==> src/rtl/mem_xfer_sequencer_if.sv <==
// Handshake and strobe bundle between the datapath top level and mem_xfer_sequencer.
interface mem_xfer_sequencer_if #(
  parameter int CNT_W = 5
);
  logic             start;
  logic             hold;
  logic             WEA;
  logic             WEB;
  logic             IncA;
  logic             IncB;
  logic [CNT_W-1:0] step;
  logic             busy;
  logic             done;

  modport master (output start, hold, input WEA, WEB, IncA, IncB, step, busy, done);
  modport slave  (input start, hold, output WEA, WEB, IncA, IncB, step, busy, done);
endinterface

==> src/rtl/mem_xfer_sequencer.sv <==
// Self-timed A-load / gap / B-write-pair schedule with start/busy/done and hold.
module mem_xfer_sequencer #(
  parameter int LOAD_LEN = 8,
  parameter int GAP_LEN  = 2,
  parameter int PAIRS    = 4,
  parameter int CNT_W    = 5
) (
  input  logic                 clk,
  input  logic                 Reset_n,
  mem_xfer_sequencer_if.slave  bus
);
  localparam int T = 1 + LOAD_LEN + GAP_LEN + 2*PAIRS;
  localparam logic [CNT_W-1:0] LOAD_END = CNT_W'(LOAD_LEN);
  localparam logic [CNT_W-1:0] GAP_END  = CNT_W'(LOAD_LEN + GAP_LEN);
  localparam logic [CNT_W-1:0] LAST     = CNT_W'(T - 1);

  if ((2**CNT_W) < T) begin : g_cnt_chk
    $error("mem_xfer_sequencer: CNT_W too small for schedule length");
  end

  typedef enum logic [2:0] {IDLE, PRIME, LOAD, GAP, PAIR_W, PAIR_I} state_e;

  state_e           state_q, state_d;
  logic [CNT_W-1:0] step_q, step_d;
  logic             wea_q, web_q, inca_q, incb_q, busy_q, done_q;
  logic             frozen;

  // {WEA, WEB, IncA, IncB} issued for the step entered in a given state
  function automatic logic [3:0] strobes(state_e s);
    case (s)
      PRIME, GAP: strobes = 4'b0010;
      LOAD:       strobes = 4'b1010;
      PAIR_W:     strobes = 4'b0110;
      PAIR_I:     strobes = 4'b0011;
      default:    strobes = 4'b0000;
    endcase
  endfunction

  assign frozen = bus.hold && (state_q != IDLE);

  always_comb begin
    state_d = state_q;
    step_d  = step_q + CNT_W'(1);
    case (state_q)
      IDLE:    begin
                 state_d = bus.start ? PRIME : IDLE;
                 step_d  = '0;
               end
      PRIME:   state_d = LOAD;
      LOAD:    if (step_q == LOAD_END) state_d = (GAP_LEN > 0) ? GAP : PAIR_W;
      GAP:     if (step_q == GAP_END) state_d = PAIR_W;
      PAIR_W:  state_d = PAIR_I;
      PAIR_I:  state_d = (step_q == LAST) ? IDLE : PAIR_W;
      default: state_d = IDLE;
    endcase
    if (frozen) begin
      state_d = state_q;
      step_d  = step_q;
    end
    if (state_d == IDLE) step_d = '0;
  end

  always_ff @(posedge clk) begin
    if (!Reset_n) begin
      state_q <= IDLE;
      step_q  <= '0;
      {wea_q, web_q, inca_q, incb_q} <= 4'b0000;
      busy_q  <= 1'b0;
      done_q  <= 1'b0;
    end else begin
      state_q <= state_d;
      step_q  <= step_d;
      // a held step keeps its index but its strobes are never re-issued
      {wea_q, web_q, inca_q, incb_q} <= frozen ? 4'b0000 : strobes(state_d);
      busy_q  <= (state_d != IDLE);
      done_q  <= (state_q == PAIR_I) && (state_d == IDLE);
    end
  end

  assign bus.WEA  = wea_q;
  assign bus.WEB  = web_q;
  assign bus.IncA = inca_q;
  assign bus.IncB = incb_q;
  assign bus.step = step_q;
  assign bus.busy = busy_q;
  assign bus.done = done_q;
endmodule

==> src/flat_wrapper.sv <==
// flat-port wrapper written by rule: the top's interface ports become plain ports
module mem_xfer_sequencer_flat 
#(
  parameter int LOAD_LEN = 8,
  parameter int GAP_LEN  = 2,
  parameter int PAIRS    = 4,
  parameter int CNT_W    = 5
)
  (clk, Reset_n, bus_start, bus_hold, bus_WEA, bus_WEB, bus_IncA, bus_IncB, bus_step, bus_busy, bus_done);
  mem_xfer_sequencer_if #(.CNT_W(CNT_W)) bus_i ();
  input  logic clk;
  input  logic Reset_n;
  input wire logic [$bits(bus_i.start)-1:0] bus_start;
  input wire logic [$bits(bus_i.hold)-1:0] bus_hold;
  output wire logic [$bits(bus_i.WEA)-1:0] bus_WEA;
  output wire logic [$bits(bus_i.WEB)-1:0] bus_WEB;
  output wire logic [$bits(bus_i.IncA)-1:0] bus_IncA;
  output wire logic [$bits(bus_i.IncB)-1:0] bus_IncB;
  output wire logic [$bits(bus_i.step)-1:0] bus_step;
  output wire logic [$bits(bus_i.busy)-1:0] bus_busy;
  output wire logic [$bits(bus_i.done)-1:0] bus_done;
  assign bus_i.start = bus_start;
  assign bus_i.hold = bus_hold;
  assign bus_WEA = bus_i.WEA;
  assign bus_WEB = bus_i.WEB;
  assign bus_IncA = bus_i.IncA;
  assign bus_IncB = bus_i.IncB;
  assign bus_step = bus_i.step;
  assign bus_busy = bus_i.busy;
  assign bus_done = bus_i.done;
  mem_xfer_sequencer #(.LOAD_LEN(LOAD_LEN), .GAP_LEN(GAP_LEN), .PAIRS(PAIRS), .CNT_W(CNT_W)) u_core (.clk(clk), .Reset_n(Reset_n), .bus(bus_i));
endmodule
==> config.mk <==
export PLATFORM = ihp-sg13g2
export DESIGN_NAME = mem_xfer_sequencer_flat
export DESIGN_NICKNAME = d
export VERILOG_FILES = /design/src/rtl/mem_xfer_sequencer_if.sv /design/src/rtl/mem_xfer_sequencer.sv /design/src/flat_wrapper.sv
export SDC_FILE = /design/constraint.sdc
export NUM_CORES = 1
export LEC_CHECK = 0
export ABC_AREA = 1
export BUFFER_PORTS_ARGS = -buffer_cell sg13g2_buf_2
export CAP_MARGIN = 20
export CORE_UTILIZATION = 35
export DETAILED_ROUTE_END_ITERATION = 8
export RECOVER_POWER = 25
export REMOVE_ABC_BUFFERS = 1
export SYNTH_ARGS = -nofsm -noshare
export SYNTH_HDL_FRONTEND = slang
export SYNTH_SLANG_ARGS = --single-unit
==> constraint.sdc <==
create_clock -name clk -period 2.9 [get_ports clk]
set_input_delay 0.435 -clock clk [delete_from_list [all_inputs] [get_ports clk]]
set_output_delay 0.435 -clock clk [all_outputs]
set_load 0.05 [all_outputs]
==> impl_metrics.tcl, run 1 <==
set metrics [dict create \
    status "complete, no violations" \
    slew_headroom_pct 91.1 \
    grt_pass1_wl_um 3720 \
    cts_root_buf "buf_2" \
    num_vias 629 \
    viasPerCell 4.95 \
    antenna_found_initial 0 \
    cts_resized 0 \
    tightestPinTransition_ns 0.223 \
    crit_arrival_ns 1.21 \
    ir_drop_mv 2.74 \
    r2r_cells 10 \
    post-route-util_pct 42.9 \
    fmax_mhz 875 \
    power.density_nw_per_um2 340 \
    endpoint "u_core.bus.step[1]" \
    die_h_um 97.4 \
    r2r_start "u_core.state_q[0]" \
    wl_metal2_um 1310 \
    nWellTaps 0 \
    drtIter0Drc 25 \
    synthTopCellsByCount "18 x nand2_1, 17 x nor2_1, 14 x dfrbpq_1" \
    tns_ns 0 \
    yosysWarningCount 1 \
    required_ns 2.96 \
    yosysMostFrequentCell "nand2_1" \
    drive_gt1_share_pct 18.1 \
    ys_seq_elements 14 \
    gp_congestion 0.436 \
    pin_count 15 \
    skew_ns 0.00184 \
    routedWlPerCell_um 17.0 \
    seq_area_frac_synth_pct 50.3 \
    port_buffers 14 \
    dieArea_um2 9490 \
    diodes 0 \
    row_count 16 \
    startpoint_type "register" \
    die_w_um 97.4 \
    crit_type "reg -> reg" \
    crit_path_max_fanout 7 \
    reg2reg_to "u_core.bus.step[1]" \
    wl_metal3_um 797 \
    fin_nets 133 \
    fin_crit_sh_pct 39.4 \
    cts_made_buffers 3 \
    power.leakage_uw 0.137 \
    dr.pass1.iters 4 \
    drt_wl_total_um 2150 \
    hp-class "reg -> reg" \
    syn_inst 96 \
    synth_top_cell_by_area "dfrbpq_1" \
    coreArea_um2 3740 \
    placed_area_um2 1590 \
    maxCapViolations 0 \
    clk_latency_ns 0.17 \
    setup_viol 0 \
    fillers 244 \
    synth_ff_type "dfrbpq_1" \
    area_growth_pct 18.0 \
    clock-sinks 14 \
    path_clk_slew_ns 0.08 \
    rsz0062_at_grt "false" \
    finalHoldViolCount 0 \
    ctsHtreeMaxLevel 1 \
    post_cts.repair.setup_buffers 0 \
    worst_slack_ns 1.76 \
    avgSynthCellArea_um2 14.2 \
    grt_usage_pct 3.66 \
    startpoint "u_core.state_q[0]" \
    endpoint_kind "register" \
    syn-cell-area_um2 1360 \
    grt_pass1_vias 652 \
    grt_start_max_net_pins 8 \
    drv_fanout 0 \
    ys_types 20 \
    dp_slack_ns 1.61 \
    tritoncts "built" \
    r2r_slack_ns 1.76 \
    grt_overflow 0 \
    fin_crit_ns 1.14 \
    clockBufferDepth 2 \
    hold_depth 2 \
    slew_violations 0 \
    dr_wl_metal4_um 47 \
    ant_nets 0 \
    synthTopCellsByArea "dfrbpq_1 50%, nand2_1 9.6%, nor2_1 9.1%" \
    hp-start "u_core.state_q[0]" \
    start_util_pct 36.4 \
    cts_hold_buf 0 \
    synth_top_area_share_pct 50.3 \
    fin_area_um2 1610 \
    drcViolationCount 0 \
    dp_hpwl_um 1750 \
]
==> cell usage in the layout, fill, tap and decap left out, drive strengths merged <==
cell / count
o21ai: 3
inv: 13
a22oi: 1
nand2: 23
nand3: 7
nor3: 9
nor2b: 2
dfrbpq: 14
tiehi: 14
buf: 18
a21oi: 2
nand3b: 1
nor2: 18
nand2b: 2
==> stage by stage <==
step	cells	total power, uW	hold WS, ns
2_1_floorplan	109	453	0.307
3_3_place_gp	124	496	0.336
3_5_place_dp	124	500	0.339
4_1_cts	127	556	0.363
5_1_grt	127	575	0.390
6_report	127	546	0.361
==> per-layer routing <==
layer   up-vias  track usage, %  share of wire, %
Metal2      256            10.5                61
Metal3       13            4.92                37
Metal4        0               0               2.2
Metal5        -               0                 0
Metal1      360               -                 -
==> critical path: stages (launching register included) <==
cell and delay, ns:
dfrbpq_1 0.24, nor2_2 0.12, nand2_2 0.11, nand2_2 0.08
inv_4 0.04, a21oi_2 0.06, nand2_2 0.05, nand2_2 0.06
nand2_2 0.06, nor2b_2 0.15, nor3_1 0.07
==> layout make-up <==
type                       count  area, um^2  area share (%)
tie                           14         102            6.32
multi-input combinational     68         586            36.5
inverter                      13        83.5            5.19
sequential                    14         686            42.7
timing repair buffer          15         123            7.67
clock buffer                   3        27.2            1.69
==> how the worst min path moves through the flow <==
stage | endpoint
CTS | u_core.bus.done
finish | u_core.bus.done
floorplan | u_core.bus.done
global placement | u_core.bus.done
global route | u_core.bus.done
detailed placement | u_core.bus.done
==> power by group <==
| part | internal (uW) | switching [uW] | total, uW |
|---|---|---|---|
| logic | 45.1 | 128 | 173 |
| clock network | 20.9 | 37.4 | 58.4 |
| registers | 303 | 11.9 | 314 |
==> registers in the layout, indices dropped and copies added (netlist names) <==
name / flops
u_core.bus.WEB: 1
u_core.bus.busy: 1
u_core.bus.step: 5
u_core.state_q: 3
u_core.bus.IncB: 1
u_core.bus.IncA: 1
u_core.bus.done: 1
u_core.bus.WEA: 1
==> kinds of logic after synthesis <==
kind of cell	count (synthesis)	share of synthesized area [%]
and+or+nand+nor	62	38.5
other	1	0.533
buffers and inverters	13	6.13
AOI/OAI and AO/OA	6	4.52
DFF	14	50.3
Power figures use the tool's default switching activity.
==> run 2, diff against run 1 <==
clock period = 1.1 ns   (was 2.9 ns; I/O delays follow)
==> impl_metrics.tcl, run 2 (same netlist as run 1, synthesis figures left out) <==
set metrics [dict create \
    diodes 0 \
    cp_top_family "simple AND/OR/NAND/NOR gates" \
    nWellTaps 0 \
    area_growth_pct 32.9 \
    coreArea_um2 3740 \
    placed_area_um2 1640 \
    slew_violations 0 \
    fin_area_um2 1810 \
    ir_drop_mv 14.3 \
    fin_crit_ns 1.11 \
    path_depth 9 \
    row_count 16 \
    clk_latency_ns 0.18 \
    cp_num_buf_inv 2 \
    fillers 251 \
    num_vias 730 \
    fin_nets 146 \
    grt_use_metal2_pct 9.63 \
    gp_congestion 0.436 \
    hp-class "in -> reg" \
    worst_slack_ns -0.00932 \
    routedWlPerCell_um 17.8 \
    post-route-util_pct 48.4 \
    fmax_mhz 901 \
    dp_hpwl_um 1880 \
    setup_viol 7 \
    crit_arrival_ns 1.18 \
    port_buffers 14 \
    drcViolationCount 0 \
    crit_slowest_cell "dfrbpq_2" \
    drtIter0Drc 62 \
    endpoint_kind "register" \
    p_total_uw 1620 \
    crit_path_max_fanout 7 \
    dr.pass1.iters 4 \
    tightestPinTransition_ns 0.219 \
    drt_wl_total_um 2500 \
    use_metal3_pct 5.58 \
    crit_type "reg -> reg" \
    grt_start_max_net_pins 8 \
    final_cell_mix "16 x buf_1, 14 x nand2_1, 14 x nor2_1, 14 x buf_2, 14 x tiehi" \
    clock-sinks 14 \
    dieArea_um2 9490 \
    antenna_found_initial 0 \
    holdWs_ns 0.159 \
    clockBufferDepth 2 \
    cts_made_buffers 3 \
    die_h_um 97.4 \
    finalHoldViolCount 0 \
    largest_register_ffs 5 \
    crit_chain "inv_4, nor3_2, nand2_1, nand2_1, nand2_2, a21oi_2, nor2b_2, buf_8, nor2_2" \
    start_util_pct 36.4 \
    fin_crit_sh_pct 101 \
    busiest_layer "Metal2" \
    power.leakage_uw 0.123 \
    die_w_um 97.4 \
    slew_headroom_pct 91.3 \
    final_common_cell "buf_1" \
    drive_gt1_share_pct 32.9 \
    cp_slowest_stage_delay_ns 0.23 \
    r2r_cells 9 \
    status "finished, violations left" \
    skew_ns 0.00809 \
    required_ns 1.17 \
    cp_common_cell "nand2_1" \
    viasPerCell 5.21 \
    startpoint_type "register" \
    grt_pass1_wl_um 3800 \
    grt.metal4_usage_pct 0 \
    ant_nets 0 \
    violations "negative setup slack" \
    drv_fanout 0 \
    hold_depth 3 \
    grt_overflow 0 \
    maxCapViolations 0 \
    path_clk_slew_ns 0.08 \
    ctsHtreeMaxLevel 1 \
    rsz0062_at_grt "true" \
    pin_count 15 \
    cts_root_buf "buf_2" \
    tritoncts "built" \
    fin_cells 140 \
    grt_usage_pct 3.67 \
    grt_pass1_vias 681 \
    post-place-cells 131 \
    power.density_nw_per_um2 895 \
]
[run 2: metrics by stage]
step,setup slack [ns],TNS [ns]
5_1_grt,-0.102,-0.796
2_1_floorplan,-0.00970,-0.0220
3_3_place_gp,0.0522,0
4_1_cts,0.00567,0
3_5_place_dp,0.0256,0
6_report,-0.00932,-0.0477
[run 2: area by class of cell]
| cell class | count | area [um^2] | area share [%] |
|---|---|---|---|
| flip-flops and latches | 14 | 695 | 38.4 |
| multi-input cells | 68 | 660 | 36.5 |
| repair buffers | 28 | 240 | 13.2 |
| tie cells | 14 | 102 | 5.61 |
| inverters | 13 | 87.1 | 4.81 |
| clock buffers | 3 | 27.2 | 1.50 |
[run 2: worst paths after layout]
kind,startpoint,end,slack (ns)
min,Reset_n,u_core.bus.done,0.16
max,u_core.bus.step[1],u_core.bus.IncA,-0.009
min reg2reg,u_core.state_q[0],u_core.bus.done,0.33
max reg2reg,u_core.bus.step[1],u_core.bus.IncA,-0.009
[run 2: report_power, final]
| group | switching, uW | internal, uW | total (uW) |
|---|---|---|---|
| sequential | 31.9 | 805 | 837 |
| clock | 99.9 | 55.1 | 155 |
| combinational | 405 | 223 | 628 |
[run 2: worst min-delay path: cells and delay by family]
kind,cells,cell delay [ns]
and+or+nand+nor,2,0.08
buffers and inverters,1,0.06
[run 2: what timing repair did]
item	CTS	global route
hold buffers	0	0
gates resized for setup	0	21
setup buffers	0	6
endpoints found under the setup margin	0	11
[run 2: per-layer routing]
layer   vias to the layer above  routed length, um
Metal5                        -                  0
Metal4                        0                 65
Metal3                       18                954
Metal2                      323               1480
Metal1                      389                  -
==> run 3, diff against run 2 <==
ABC_AREA = not set   (was 1)
CORE_AREA = 18 18 81 84   (was not set)
CORE_UTILIZATION = not set   (was 35)
DIE_AREA = 0 0 99 102   (was not set)
PLACE_DENSITY_LB_ADDON = 0.1   (was not set)
==> impl_metrics.tcl, run 3 <==
set metrics [dict create \
    status "complete, no violations" \
    clk_latency_ns 0.17 \
    cts_root_buf "buf_2" \
    hp-class "in -> reg" \
    ctsHtreeMaxLevel 1 \
    final_common_cell "buf_1" \
    syn_inst 74 \
    p_switching_uw 154 \
    syn-cell-area_um2 1280 \
    antenna_found_initial 0 \
    drcViolationCount 0 \
    row_count 17 \
    dr_wl_metal4_um 232 \
    fin_crit_sh_pct 96.9 \
    post-place-cells 115 \
    tritoncts "built" \
    clock-sinks 14 \
    crit_chain "nor2b_2, and4_1, a22oi_1, and4_1, buf_2, nor4_2" \
    avgSynthCellArea_um2 17.3 \
    dr.pass1.iters 4 \
    power_frac_clock_pct 15.8 \
    cts_hold_buf 0 \
    crit_type "reg -> reg" \
    ant_nets 0 \
    cp_common_cell "and4_1" \
    fin_nets 127 \
    drive_gt1_share_pct 19.0 \
    yosysWarningCount 1 \
    combPwrFrac_pct 9.6 \
    grt_usage_pct 3.48 \
    p_total_uw 937 \
    rsz0062_at_grt "true" \
    cp_slowest_stage_delay_ns 0.20 \
    ys_types 24 \
    path_clk_slew_ns 0.07 \
    finalHoldViolCount 0 \
    die_w_um 99 \
    drtIter0Drc 78 \
    slew_headroom_pct 90.7 \
    synth_top_area_share_pct 53.6 \
    switching_share_pct 16.4 \
    crit_arrival_ns 1.10 \
    wl_metal3_um 937 \
    num_vias 647 \
    synthTopCellsByArea "dfrbpq_1 54%, nor3_1 5.7%, nor2_1 4.0%" \
    yosysMostFrequentCell "dfrbpq_1" \
    grt_pass1_vias 664 \
    clockBufferDepth 2 \
    wl_metal2_um 1140 \
    cp_num_buf_inv 1 \
    largest_register_ffs 5 \
    power.leakage_uw 0.151 \
    startpoint_type "register" \
    setup_viol 0 \
    synth_top_cell_by_area "dfrbpq_1" \
    coreArea_um2 4010 \
    fin_cells 121 \
    nWellTaps 0 \
    ys_seq_elements 14 \
    tightestPinTransition_ns 0.234 \
    fin_crit_ns 1.07 \
    grt_start_max_net_pins 8 \
    fillers 261 \
    power.density_nw_per_um2 567 \
    cts_made_buffers 3 \
    routedWlPerCell_um 19.1 \
    slew_violations 0 \
    drt_wl_total_um 2310 \
    maxCapViolations 0 \
    start_util_pct 31.9 \
    diodes 0 \
    fmax_mhz 938 \
    crit_path_max_fanout 3 \
    dieArea_um2 10100 \
    die_h_um 102 \
    grt_overflow 0 \
    endpoint_kind "register" \
    area_growth_pct 29.2 \
    dp_hpwl_um 1850 \
    required_ns 1.13 \
    synthTopCellsByCount "14 x dfrbpq_1, 8 x nor3_1, 7 x nor2_1" \
    cp_top_family "simple AND/OR/NAND/NOR gates" \
    final_cell_mix "19 x buf_1, 16 x buf_2, 14 x tiehi, 13 x dfrbpq_1" \
    seq_area_frac_synth_pct 53.6 \
    grt_pass1_wl_um 3800 \
    sequentialPowerShare_pct 74.6 \
    crit_slowest_cell "dfrbpq_1" \
    drv_fanout 0 \
    cellInternalPower_uw 783 \
    skew_ns 0.00148 \
    ir_drop_mv 4.04 \
    synth_ff_type "dfrbpq_1" \
    gp_congestion 0.453 \
    viasPerCell 5.35 \
    pin_count 15 \
    port_buffers 14 \
]
## run 3: layout make-up
class / instances / area (um^2) / area share, %
tie cells: 14 / 102 / 6.15
flip-flops and latches: 14 / 688 / 41.6
clock buffers: 3 / 27.2 / 1.65
multi-input cells: 53 / 553 / 33.5
repair buffers: 32 / 256 / 15.5
inverters: 5 / 27.2 / 1.65
## run 3: path summary, 6_finish.rpt
kind / start / endpoint / slack [ns] / depth (start not counted)
worst max register to register: u_core.bus.step[3] / u_core.bus.step[0] / 0.03 / 6
worst max-delay path: u_core.bus.step[3] / u_core.bus.step[0] / 0.03 / 6
worst min-delay path: Reset_n / u_core.state_q[0] / 0.16 / 2
worst min register to register: u_core.state_q[2] / u_core.bus.done / 0.37 / 1
## run 3: cell families after synthesis
| logic type | Yosys count | synth area share (%) |
|---|---|---|
| simple gates | 38 | 28.4 |
| other cells | 1 | 0.567 |
| compound gates | 11 | 8.93 |
| flops | 14 | 53.6 |
| buf+inv | 6 | 3.97 |
| xor+xnor | 4 | 4.54 |
## run 3: power by group through the flow
stage               Combinational, uW  Clock (uW)  Sequential (uW)
finish                           89.9         148              699
detailed placement               86.8           0              713
CTS                              88.6         158              698
floorplan                        39.0           0              727
global placement                 88.1           0              713
global route                     99.7         177              696
## run 3: per-stage QoR
step                      setup TNS, ns  utilization, %  instance area (um^2)  setup WS, ns  hold WS (ns)
after CTS                             0            41.0                  1640       0.00322         0.157
after floorplan                   -1.37               -                  1350        -0.247         0.252
after global routing             -0.367            41.2                  1650       -0.0594         0.145
after detailed placement        -0.0134            39.6                  1590      -0.00525         0.336
after global placement                0            39.6                  1590       0.00265         0.345
final                                 0            41.2                  1650        0.0338         0.162
## run 3: what timing repair did
item                                    in CTS  in global routing
resized for setup                            2                  2
setup buffers                                2                  1
pin swaps                                    2                  5
endpoints found under the setup margin       7                 10
## run 3: per-layer routing
metal | GRT usage [%] | part of all wire (%)
Metal2 | 9.12 | 49
Metal3 | 4.79 | 41
Metal4 | 0.517 | 10
Metal5 | 0 | 0
## run 3: worst reg2reg max path, stage delays in order, from the launching register on
cell and delay (ns):
dfrbpq_1 0.20, nor2b_2 0.12, and4_1 0.19, a22oi_1 0.09, and4_1 0.13, buf_2 0.10, nor4_2 0.11
